File: src/rtl/spi_responder.sv
`default_nettype none
// ============================================================================
//  Module   : spi_responder
//  Purpose  : SPI target (mode 0, MSB first). SCLK/SSN/MOSI are oversampled
//             in the clkin domain. Received bytes are presented on a
//             byte-wide rx register, and bytes to return come from a
//             byte-wide tx holding register.
//  Revision : 1.0 - initial release
// ----------------------------------------------------------------------------
//  Optional feature macro: SPI_RESPONDER_ECHO_EN
//    When defined, a reload with no tx byte pending sends the last completed
//    received byte (0 after reset) instead of FILL. This gives a loopback
//    target for bring-up.
// ----------------------------------------------------------------------------
//  Ports
//    clkin    in   system clock
//    rst_n    in   asynchronous active-low reset
//    sclk     in   SPI clock (asynchronous)
//    ssn      in   SPI select, active low (asynchronous)
//    mosi     in   serial data in (asynchronous)
//    miso     out  serial data out
//    miso_oe  out  pad output enable, high while selected
//    txdata   in   byte to send
//    txload   in   write strobe for txdata
//    txempty  out  tx holding register free
//    rxdata   out  last received byte
//    rxvalid  out  rxdata unread
//    rxack    in   unload strobe, clears rxvalid and overrun
//    overrun  out  sticky, a byte was lost while rxvalid was set
//    busy     out  transfer in progress (synchronised ssn low)
// ============================================================================
module spi_responder #(
    parameter int               WIDTH = 8,
    parameter logic [WIDTH-1:0] FILL  = 8'h00
) (
    input  logic             clkin,
    input  logic             rst_n,
    input  logic             sclk,
    input  logic             ssn,
    input  logic             mosi,
    output logic             miso,
    output logic             miso_oe,
    input  logic [WIDTH-1:0] txdata,
    input  logic             txload,
    output logic             txempty,
    output logic [WIDTH-1:0] rxdata,
    output logic             rxvalid,
    input  logic             rxack,
    output logic             overrun,
    output logic             busy
);

    localparam int               CNT_W    = (WIDTH > 2) ? $clog2(WIDTH) : 1;
    localparam logic [CNT_W-1:0] CNT_LAST = CNT_W'(WIDTH - 1);

    typedef enum logic [0:0] {
        ST_IDLE  = 1'b0,
        ST_SHIFT = 1'b1
    } state_e;

    // Synchronisers, plus a history flop on sclk/ssn for edge detection
    logic sclk_m_q, sclk_s_q, sclk_h_q;
    logic ssn_m_q,  ssn_s_q,  ssn_h_q;
    logic mosi_m_q, mosi_s_q;

    state_e             state_q,   state_d;
    logic [WIDTH-1:0]   shift_q,   shift_d;
    logic [CNT_W-1:0]   bitcnt_q,  bitcnt_d;
    logic               miso_q,    miso_d;
    logic [WIDTH-1:0]   txhold_q,  txhold_d;
    logic               txempty_q, txempty_d;
    logic [WIDTH-1:0]   rxdata_q,  rxdata_d;
    logic               rxvalid_q, rxvalid_d;
    logic               overrun_q, overrun_d;
`ifdef SPI_RESPONDER_ECHO_EN
    logic [WIDTH-1:0]   lastrx_q,  lastrx_d;
`endif

    logic             sclk_rise, sclk_fall, ssn_fall;
    logic             reload, rx_done;
    logic [WIDTH-1:0] reload_val, rx_byte;

    assign sclk_rise = sclk_s_q & ~sclk_h_q;
    assign sclk_fall = ~sclk_s_q & sclk_h_q;
    assign ssn_fall  = ~ssn_s_q & ssn_h_q;

    // Byte completed on this rising edge: current shifter plus incoming bit
    assign rx_byte = {shift_q[WIDTH-2:0], mosi_s_q};

`ifdef SPI_RESPONDER_ECHO_EN
    assign reload_val = txempty_q ? lastrx_q : txhold_q;
`else
    assign reload_val = txempty_q ? FILL : txhold_q;
`endif

    always_comb begin
        state_d   = state_q;
        shift_d   = shift_q;
        bitcnt_d  = bitcnt_q;
        miso_d    = miso_q;
        txhold_d  = txhold_q;
        txempty_d = txempty_q;
        rxdata_d  = rxdata_q;
        rxvalid_d = rxvalid_q;
        overrun_d = overrun_q;
`ifdef SPI_RESPONDER_ECHO_EN
        lastrx_d  = lastrx_q;
`endif
        reload    = 1'b0;
        rx_done   = 1'b0;

        case (state_q)
            ST_IDLE: begin
                miso_d   = 1'b0;
                bitcnt_d = '0;
                if (ssn_fall) begin
                    state_d = ST_SHIFT;
                    reload  = 1'b1;
                end
            end
            ST_SHIFT: begin
                if (ssn_s_q) begin
                    // Deselect aborts: partial byte and loaded shifter dropped
                    state_d  = ST_IDLE;
                    miso_d   = 1'b0;
                    bitcnt_d = '0;
                end else if (sclk_rise) begin
                    shift_d = rx_byte;
                    if (bitcnt_q == CNT_LAST) begin
                        bitcnt_d = '0;
                        rx_done  = 1'b1;
                    end else begin
                        bitcnt_d = bitcnt_q + CNT_W'(1);
                    end
                end else if (sclk_fall) begin
                    // A zero count on a falling edge means a byte just ended
                    if (bitcnt_q == '0) begin
                        reload = 1'b1;
                    end else begin
                        miso_d = shift_q[WIDTH-1];
                    end
                end
            end
            default: state_d = ST_IDLE;
        endcase

        if (reload) begin
            shift_d = reload_val;
            miso_d  = reload_val[WIDTH-1];
            if (!txempty_q) begin
                txempty_d = 1'b1;
            end
        end

        // Only accepted when the holding register was free at cycle start,
        // so a same-cycle reload always takes the older byte.
        if (txload && txempty_q) begin
            txhold_d  = txdata;
            txempty_d = 1'b0;
        end

        if (rxack) begin
            rxvalid_d = 1'b0;
            overrun_d = 1'b0;
        end
        if (rx_done) begin
`ifdef SPI_RESPONDER_ECHO_EN
            lastrx_d = rx_byte;
`endif
            if (!rxvalid_q || rxack) begin
                rxdata_d  = rx_byte;
                rxvalid_d = 1'b1;
            end else begin
                overrun_d = 1'b1;
            end
        end
    end

    always_ff @(posedge clkin or negedge rst_n) begin
        if (!rst_n) begin
            sclk_m_q  <= 1'b0;
            sclk_s_q  <= 1'b0;
            sclk_h_q  <= 1'b0;
            ssn_m_q   <= 1'b1;
            ssn_s_q   <= 1'b1;
            ssn_h_q   <= 1'b1;
            mosi_m_q  <= 1'b0;
            mosi_s_q  <= 1'b0;
            state_q   <= ST_IDLE;
            shift_q   <= '0;
            bitcnt_q  <= '0;
            miso_q    <= 1'b0;
            txhold_q  <= '0;
            txempty_q <= 1'b1;
            rxdata_q  <= '0;
            rxvalid_q <= 1'b0;
            overrun_q <= 1'b0;
`ifdef SPI_RESPONDER_ECHO_EN
            lastrx_q  <= '0;
`endif
        end else begin
            sclk_m_q  <= sclk;
            sclk_s_q  <= sclk_m_q;
            sclk_h_q  <= sclk_s_q;
            ssn_m_q   <= ssn;
            ssn_s_q   <= ssn_m_q;
            ssn_h_q   <= ssn_s_q;
            mosi_m_q  <= mosi;
            mosi_s_q  <= mosi_m_q;
            state_q   <= state_d;
            shift_q   <= shift_d;
            bitcnt_q  <= bitcnt_d;
            miso_q    <= miso_d;
            txhold_q  <= txhold_d;
            txempty_q <= txempty_d;
            rxdata_q  <= rxdata_d;
            rxvalid_q <= rxvalid_d;
            overrun_q <= overrun_d;
`ifdef SPI_RESPONDER_ECHO_EN
            lastrx_q  <= lastrx_d;
`endif
        end
    end

    assign miso    = miso_q;
    assign miso_oe = (state_q == ST_SHIFT);
    assign busy    = (state_q == ST_SHIFT);
    assign txempty = txempty_q;
    assign rxdata  = rxdata_q;
    assign rxvalid = rxvalid_q;
    assign overrun = overrun_q;

endmodule
`default_nettype wire

File: config.mk
export PLATFORM = asap7
export DESIGN_NAME = spi_responder
export DESIGN_NICKNAME = d
export VERILOG_FILES = /design/src/rtl/spi_responder.sv
export SDC_FILE = /design/constraint.sdc
export NUM_CORES = 1
export LEC_CHECK = 0
export ABC_AREA = 1
export BUFFER_PORTS_ARGS = -buffer_cell BUFx2_ASAP7_75t_R
export CAP_MARGIN = 20
export CORE_UTILIZATION = 35
export CORNER = BC
export DETAILED_ROUTE_END_ITERATION = 16
export SLEW_MARGIN = 20
export SYNTH_ARGS = -nofsm -noshare
export SYNTH_HDL_FRONTEND = slang
export SYNTH_SLANG_ARGS = --single-unit
File: constraint.sdc
# times in ps, capacitances in fF
create_clock -name clkin -period 210 [get_ports clkin]
set_input_delay 10.5 -clock clkin [delete_from_list [all_inputs] [get_ports clkin]]
set_output_delay 10.5 -clock clkin [all_outputs]
set_load 0.5 [all_outputs]
==> flow_summary.toml, run 1 <==
[sta]
fin_crit_ps = 188
rsz0062_at_grt = "false"
finClkSkew_ps = 3.41
setup_viol = 0
worst_slack_ps = 21.9
hold_viol_final = 0
fmax_mhz = 5320
tns_ps = 0
max_slew_margin_pct = 67.2
post-route-period-util_pct = 89.6
tightest_slew_ps = 105
maxSlewViolCount = 0

[cts]
clockBufferDepth = 2
numCtsBuffers = 5
cts-root-buf = "BUFx2"
cts_tree = "built"
cts_sinks = 40
clkLatencyLatePin_ps = 39
cts.clk_slew.worst_paths_ps = 26
htreeDepth = 2

[worst_setup_path]
worstSetupStartpointType = "flip-flop"
cp-endpoint = "overrun"
critPathCaptureType = "flip-flop"
r2r_slack_ps = 22
reg2reg_to = "overrun"
required_ps = 236
critPathMaxFanout = 10
cp-startpoint = "ssn_s_q"
critical_path_arrival_ps = 215
reg2reg_depth = 6
setup.worst_path.class = "flip-flop to flip-flop"
timing.rr.start = "ssn_s_q"

[logic_synthesis]
yosysTopAreaCell = "DFFASRHQNx1"
synth_cell_types = 23
ys_seq_elements = 40
ys_seq_area_share_pct = 51.5
synth_area_leaders = "DFFASRHQNx1 (51%), NAND2x1 (11%), NAND3x1 (6.5%)"
yosysMostFrequentCell = "DFFASRHQNx1"
ys_warn_count = 1
synth_ff_type = "DFFASRHQNx1"
ys_top_cells_by_count = "DFFASRHQNx1 (40), NAND2x1 (36), INVx1 (31)"
syn_area_um2 = 29.5
synth.avg_cell_area_um2 = 0.152
synthCells = 194
async_flop_share_pct = 100
synth_top_area_share_pct = 51.5

[placed_design]
place_ws_ps = 29.4
dp.final_hpwl_um = 316
place.gp.congestion = 0.522
io_buffers = 28

[grt]
grt_max_degree = 22
grt_usage_pct = 4.77
grt_pass1_wl_um = 770
grt_pass1_vias = 1764
overflow = 0

[routing]
vias = 1851
wire_per_inst_um = 1.20
drt_iter0_drc = 34
via_per_inst = 5.06
antenna_left = 0
drc = 0
drt-total-wl_um = 438
firstDrtPassIters = 4

[die]
design.core.area_um2 = 81.3
die_h_um = 11.2
die-area_um2 = 125
io-pin-count = 29
initial_core_util_pct = 36.2
num_rows = 33
dieWidth_um = 11.2

[outcome]
status = "finished, final reports clean"

[final_layout]
nNetsFinal = 315
n_antenna_cell = 0
layout-drive-gt1-share_pct = 32.3
area_delta_synth_final_pct = 29.4

[job]
cap_violations = 0

[worst_hold_path]
whs_path_depth = 4
hp-class = "input pin to flip-flop"

[power]
power_leakage_nw = 17.7
p_per_area_nw_per_um2 = 21800
peakVddDrop_v = 0.00544
[per-layer routing]
layer,routed length [um],track usage (%),part of all wire (%),up-vias
M1,-,-,-,764
M2,183,10.6,42,1008
M3,200,8.97,46,64
M4,37,2.14,8.4,15
M5,16,1.79,3.7,0
M6,0,0,0,0
M7,0,0,0,-
[final cells by class]
| cell class | count | area [um2] |
|---|---|---|
| Clock buffer | 7 | 0.671 |
| Fill cell | 435 | 43.2 |
| Inverter | 35 | 1.68 |
| Multi-Input combinational cell | 114 | 12.2 |
| Sequential cell | 40 | 15.2 |
| Tap cell | 66 | 1.92 |
| Tie cell | 40 | 1.75 |
| Timing Repair Buffer | 64 | 4.72 |
[timing repair]
| action | CTS | global route |
|---|---|---|
| resized for setup | 0 | 0 |
| hold endpoints to repair | 37 | 0 |
| hold buffers | 32 | 0 |
| setup buffers | 0 | 0 |
| setup endpoints to repair | 0 | 0 |
[registers in the layout (all words and copies together) (netlist names), 3 cells and up]
signal	count
txhold_q	8
shift_q	8
bitcnt_q	3
rxdata	8
[stage by stage]
stage          utilization (%)  power (mW)  hold slack [ps]  cells  cell area (um2)
3_3_place_gp              43.2       0.669             11.6    327             35.1
3_5_place_dp              43.2       0.670             11.6    327             35.1
2_1_floorplan                -       0.630            -15.3    233             31.2
4_1_cts                   46.9       0.839             1.96    366             38.1
5_1_grt                   46.9       0.866            0.887    366             38.1
6_report                  46.9       0.831             3.12    366             38.1
[worst min path at each step]
stage | slack, ps | from | end
final | 3 | sclk | sclk_m_q
after global routing | 0.9 | sclk | sclk_m_q
after CTS | 2 | sclk | sclk_m_q
after detailed placement | 12 | sclk | sclk_m_q
after global placement | 12 | sclk | sclk_m_q
after floorplan | -15 | rst_n | ssn_h_q
[power by group]
group          internal (mW)  switching [mW]
clock                 0.0704          0.0884
combinational          0.130           0.160
sequential             0.329          0.0538
[logic make-up after synthesis]
family	after synthesis	synth area share, %
compound gates	32	12.2
xor+xnor	1	0.545
other cells	1	0.149
flops	40	51.5
buf+inv	39	6.93
simple gates	81	28.7
[layout by cell type, fill, tap and decap left out, types with 5 or more instances in the layout]
cell type    count
NAND3x1         12
DFFASRHQNx1     40
NOR2x1          19
NAND2x1         36
TIEHIx1         40
NAND2x2          5
AOI21x1         10
OAI21x1          8
INVx1           31
BUFx2           66
OA21x2          11
[critical path, stage by stage, from the launching register on]
cell and delay, ps:
DFFASRHQNx1 62, INVx4 9, NOR2x1 14, AND3x1 35
NAND2x2 25, OAI22x1 12, BUFx2 16
(Power assumes the default switching activity.)
==> inputs of run 2 (changes only) <==
CELL_PAD_IN_SITES_DETAIL_PLACEMENT = 1   (was unset)
CELL_PAD_IN_SITES_GLOBAL_PLACEMENT = 1   (was unset)
PLACE_DENSITY_LB_ADDON = 0.1   (was unset)
TNS_END_PERCENT = 5   (was unset)
==> run 2 against run 1 <==
  * Clock power increased by 9%
  * Total power up 1.6%
  * Register-to-register slack about the same
  * Maximum frequency down 0.65%
  * Worst setup slack worse by 1.2 ps
  * Wire length grew 6.6%
==> flow_summary.toml, run 2 (synthesis gave the netlist of run 1 again) <==
[sta]
tns_ps = 0
hold_viol_final = 0
finClkSkew_ps = 3.71
maxSlewViolCount = 0
tightest_slew_ps = 137
rsz0062_at_grt = "false"
worst_slack_ps = 20.7
post-route-period-util_pct = 90.2
setup_viol = 0
hold_ws_ps = 1.93
fmax_mhz = 5280
fin_crit_ps = 189
max_slew_margin_pct = 57.2

[worst_setup_path]
required_ps = 238
worstSetupStartpointType = "flip-flop"
critical_path_arrival_ps = 218
path_delay_family = "simple AND/OR/NAND/NOR gates"
cp_num_buf_inv = 2
reg2reg_depth = 6
cp.depth = 6
slowest_delay_ps = 63
critPathMaxFanout = 10
crit_chain = "INVx4 -> NOR2x1 -> AND3x1 -> NAND2x2 -> OAI22x1 -> BUFx2"
setup.worst_path.class = "flip-flop to flip-flop"
worst_path_max_delay_cell = "DFFASRHQNx1"
critPathCaptureType = "flip-flop"

[cts]
cts_setup_buffers = 0
cts_sinks = 40
cts_resized = 0
cts-root-buf = "BUFx2"
cts_hold_buffers = 31
cts.clk_slew.worst_paths_ps = 29
clkLatencyLatePin_ps = 40
clockBufferDepth = 2
cts_tree = "built"
htreeDepth = 2
numCtsBuffers = 5

[placed_design]
place_ws_ps = 30.0
place.gp.congestion = 0.507
post_dp_cell_area_um2 = 35.0
io_buffers = 28
placed_cells = 326
dp.final_hpwl_um = 331

[job]
cap_violations = 0

[power]
pwr-share-seq_pct = 45.3
power_leakage_nw = 17.7
peakVddDrop_v = 0.00411
p_switching_uw = 316
p_per_area_nw_per_um2 = 22200
power_uw = 844
p_clk_share_pct = 20.5
power_frac_comb_pct = 34.2
p_sw_share_pct = 37.4
power.internal_uw = 529

[outcome]
status = "finished, final reports clean"

[die]
design.core.area_um2 = 81.3
num_rows = 33
initial_core_util_pct = 36.2
dieWidth_um = 11.2
die-area_um2 = 125
die_h_um = 11.2
io-pin-count = 29

[routing]
wire_per_inst_um = 1.28
drt_iter0_drc = 28
firstDrtPassIters = 2
drt-total-wl_um = 467
drc = 0
via_per_inst = 5.00
vias = 1826
antenna_left = 0

[final_layout]
area_delta_synth_final_pct = 29.2
fin_cells = 365
final_common_cell = "BUFx2"
final_util_pct = 46.8
layout-drive-gt1-share_pct = 32.1
nNetsFinal = 313
finalInstanceArea_um2 = 38.0
layout_common_cells = "BUFx2 (64), DFFASRHQNx1 (40), TIEHIx1 (40), NAND2x1 (36), INVx1 (31)"
n_antenna_cell = 0

[grt]
grt_max_degree = 41
use_m2_pct = 11.5
grt_pass1_wl_um = 805
grt_pass1_vias = 1783
use_m4_pct = 2.34
grt_usage_pct = 4.94
use_m3_pct = 9.14
busiest_layer = "M2"
overflow = 0

[worst_hold_path]
whs_path_depth = 4
hp-class = "input pin to flip-flop"
==> run 2: cell type report <==
class                      count  area [um2]
tap                           66        1.92
fill                         556        43.3
multi-input combinational    114        12.2
clock buffer                   6       0.598
tie                           40        1.75
sequential                    40        15.2
inverter                      35        1.68
clock inverter                 2       0.160
timing repair buffer          62        4.56
==> run 2: final timing paths <==
path | endpoint | slack, ps | start
min in group asynchronous | bitcnt_q[0] | 2 | rst_n
max reg2reg | overrun | 21 | ssn_s_q
max | overrun | 21 | ssn_s_q
min reg2reg | ssn_s_q | 32 | ssn_m_q
max in group asynchronous | txempty | 150 | rst_n
min | mosi_m_q | 2 | mosi
==> run 2: worst min-delay path, cell delays in order <==
cell   delay, ps
BUFx2         10
BUFx2         12
BUFx2         12
BUFx2         12
==> run 2: power groups by stage <==
| stage | clock (mW) | sequential (mW) | combinational (mW) |
|---|---|---|---|
| after floorplan | 0 | 0.386 | 0.244 |
| after global placement | 0 | 0.391 | 0.279 |
| after detailed placement | 0 | 0.391 | 0.279 |
| after CTS | 0.178 | 0.384 | 0.292 |
| after global routing | 0.185 | 0.388 | 0.306 |
| final | 0.173 | 0.383 | 0.289 |
==> run 2: per-layer routing <==
metal	routed length (um)	share of wire, %	vias to the layer above
M1	-	-	761
M2	213	46	1007
M3	210	45	44
M4	31	6.6	14
M5	12	2.6	0
M6	0	0	0
M7	0	0	-
==> inputs of run 3 (changes only) <==
CTS_BUF_LIST = BUFx4_ASAP7_75t_R BUFx8_ASAP7_75t_R BUFx16f_ASAP7_75t_R   (was unset)
==> run 3 against run 2 <==
  * First-iteration DRC count grew 25%
  * Clock skew decreased by 0.98 ps
  * Design area up 0.12%
  * Register-to-register slack about the same
  * Count of clock-buffer cells in the layout is 1 lower
  * Clock power shrank 4%
==> flow_summary.toml, run 3 (synthesis gave the netlist of run 1 again) <==
[worst_setup_path]
worst_path_max_delay_cell = "DFFASRHQNx1"
cp-startpoint = "ssn_s_q"
critPathMaxFanout = 10
cp_num_buf_inv = 2
worstSetupStartpointType = "flip-flop"
crit_chain = "INVx4 -> NOR2x1 -> AND3x1 -> NAND2x2 -> OAI22x1 -> BUFx2"
path_delay_family = "simple AND/OR/NAND/NOR gates"
setup.worst_path.class = "flip-flop to flip-flop"
slowest_delay_ps = 60
reg2reg_to = "overrun"
timing.rr.start = "ssn_s_q"
critical_path_arrival_ps = 218
reg2reg_depth = 6
critPathCaptureType = "flip-flop"
r2r_slack_ps = 21
required_ps = 240

[sta]
post-route-period-util_pct = 89.8
hold_ws_ps = 3.36
setup_viol = 0
finClkSkew_ps = 2.73
max_slew_margin_pct = 57.3
fmax_mhz = 5300
fin_crit_ps = 189
maxSlewViolCount = 0
hold_viol_final = 0
tns_ps = 0
tightest_slew_ps = 137
rsz0062_at_grt = "false"

[cts]
cts.clk_slew.worst_paths_ps = 19
cts-root-buf = "BUFx4"
clkLatencyLatePin_ps = 42
cts_sinks = 40
htreeDepth = 2
cts_hold_buffers = 32
clockBufferDepth = 2
numCtsBuffers = 5
cts_resized = 0
cts_tree = "built"
cts_setup_buffers = 0

[final_layout]
fill_cells = 551
seqCellArea_um2 = 15.2
n_antenna_cell = 0
nNetsFinal = 314
final_common_cell = "BUFx2"
layout_common_cells = "BUFx2 (60), DFFASRHQNx1 (40), TIEHIx1 (40), NAND2x1 (36), INVx1 (31)"
finalInstanceArea_um2 = 38.1
multi_input_area_um2 = 12.2
area_delta_synth_final_pct = 29.3
layout-drive-gt1-share_pct = 32.3

[routing]
drc = 0
via_per_inst = 4.99
wl_m4_um = 29
drt-total-wl_um = 467
wl_m2_um = 213
firstDrtPassIters = 3
wl_m3_um = 211
vias = 1826
antenna_left = 0
wire_per_inst_um = 1.28
drt_iter0_drc = 35

[placed_design]
place.gp.congestion = 0.507
io_buffers = 28
post_dp_cell_area_um2 = 35.0
dp.final_hpwl_um = 331

[power]
peakVddDrop_v = 0.00437
power_uw = 838
p_per_area_nw_per_um2 = 22000
power_leakage_nw = 17.7

[worst_hold_path]
hp-class = "input pin to asynchronous set/reset pin"

[grt]
grt_max_degree = 41
overflow = 0
grt_pass1_vias = 1796
grt_usage_pct = 4.98
grt_pass1_wl_um = 808

[die]
num_rows = 33
die-area_um2 = 125
design.core.area_um2 = 81.3
dieWidth_um = 11.2
die_h_um = 11.2
io-pin-count = 29
initial_core_util_pct = 36.2

[job]
cap_violations = 0

[outcome]
status = "finished, final reports clean"
==> run 3: metrics by stage <==
stage / utilization (%) / std cells / setup WS [ps]
after floorplan: - / 233 / 39.4
after global placement: 43.1 / 326 / 31.2
after detailed placement: 43.1 / 326 / 30.0
after CTS: 46.8 / 366 / 21.1
after global routing: 46.8 / 366 / 15.4
final: 46.8 / 366 / 21.5
==> run 3: metal layers <==
layer	part of all wire (%)	global-route usage, %	up-vias
M7	0	0	-
M6	0	0	0
M5	2.4	1.85	0
M4	6.2	2.05	15
M3	45	9.17	47
M2	46	11.5	1001
M1	-	-	763
==> run 3: how the worst max path moves through the flow <==
stage                       endpoint  slack (ps)  cells after the start
after floorplan           shift_q[0]          39                      6
after global placement    shift_q[5]          31                      6
after detailed placement  shift_q[5]          30                      6
after CTS                    overrun          21                      6
after global routing         overrun          15                      6
final                        overrun          21                      6
==> run 3: final cells by class <==
cell class | count | share of cell area, %
Clock buffer | 5 | 1.34
Timing Repair Buffer | 63 | 12.2
Inverter | 35 | 4.40
Tie cell | 40 | 4.59
Sequential cell | 40 | 39.8
Tap cell | 66 | 5.05
Multi-Input combinational cell | 114 | 32.0
Clock inverter | 3 | 0.574
==> run 3: worst reg2reg max path, delay by kind of cell (launching register included) <==
| kind | cells | stage delay (ps) |
|---|---|---|
| and+or+nand+nor | 3 | 78 |
| DFF | 1 | 60 |
| buffers and inverters | 2 | 25 |
| AOI/OAI and AO/OA | 1 | 14 |
==> run 3: power breakdown <==
group	total (mW)	internal (mW)	switching (mW)
Sequential	0.383	0.329	0.0537
Clock	0.166	0.0643	0.101
Combinational	0.289	0.129	0.160
Total	0.838	0.523	0.315
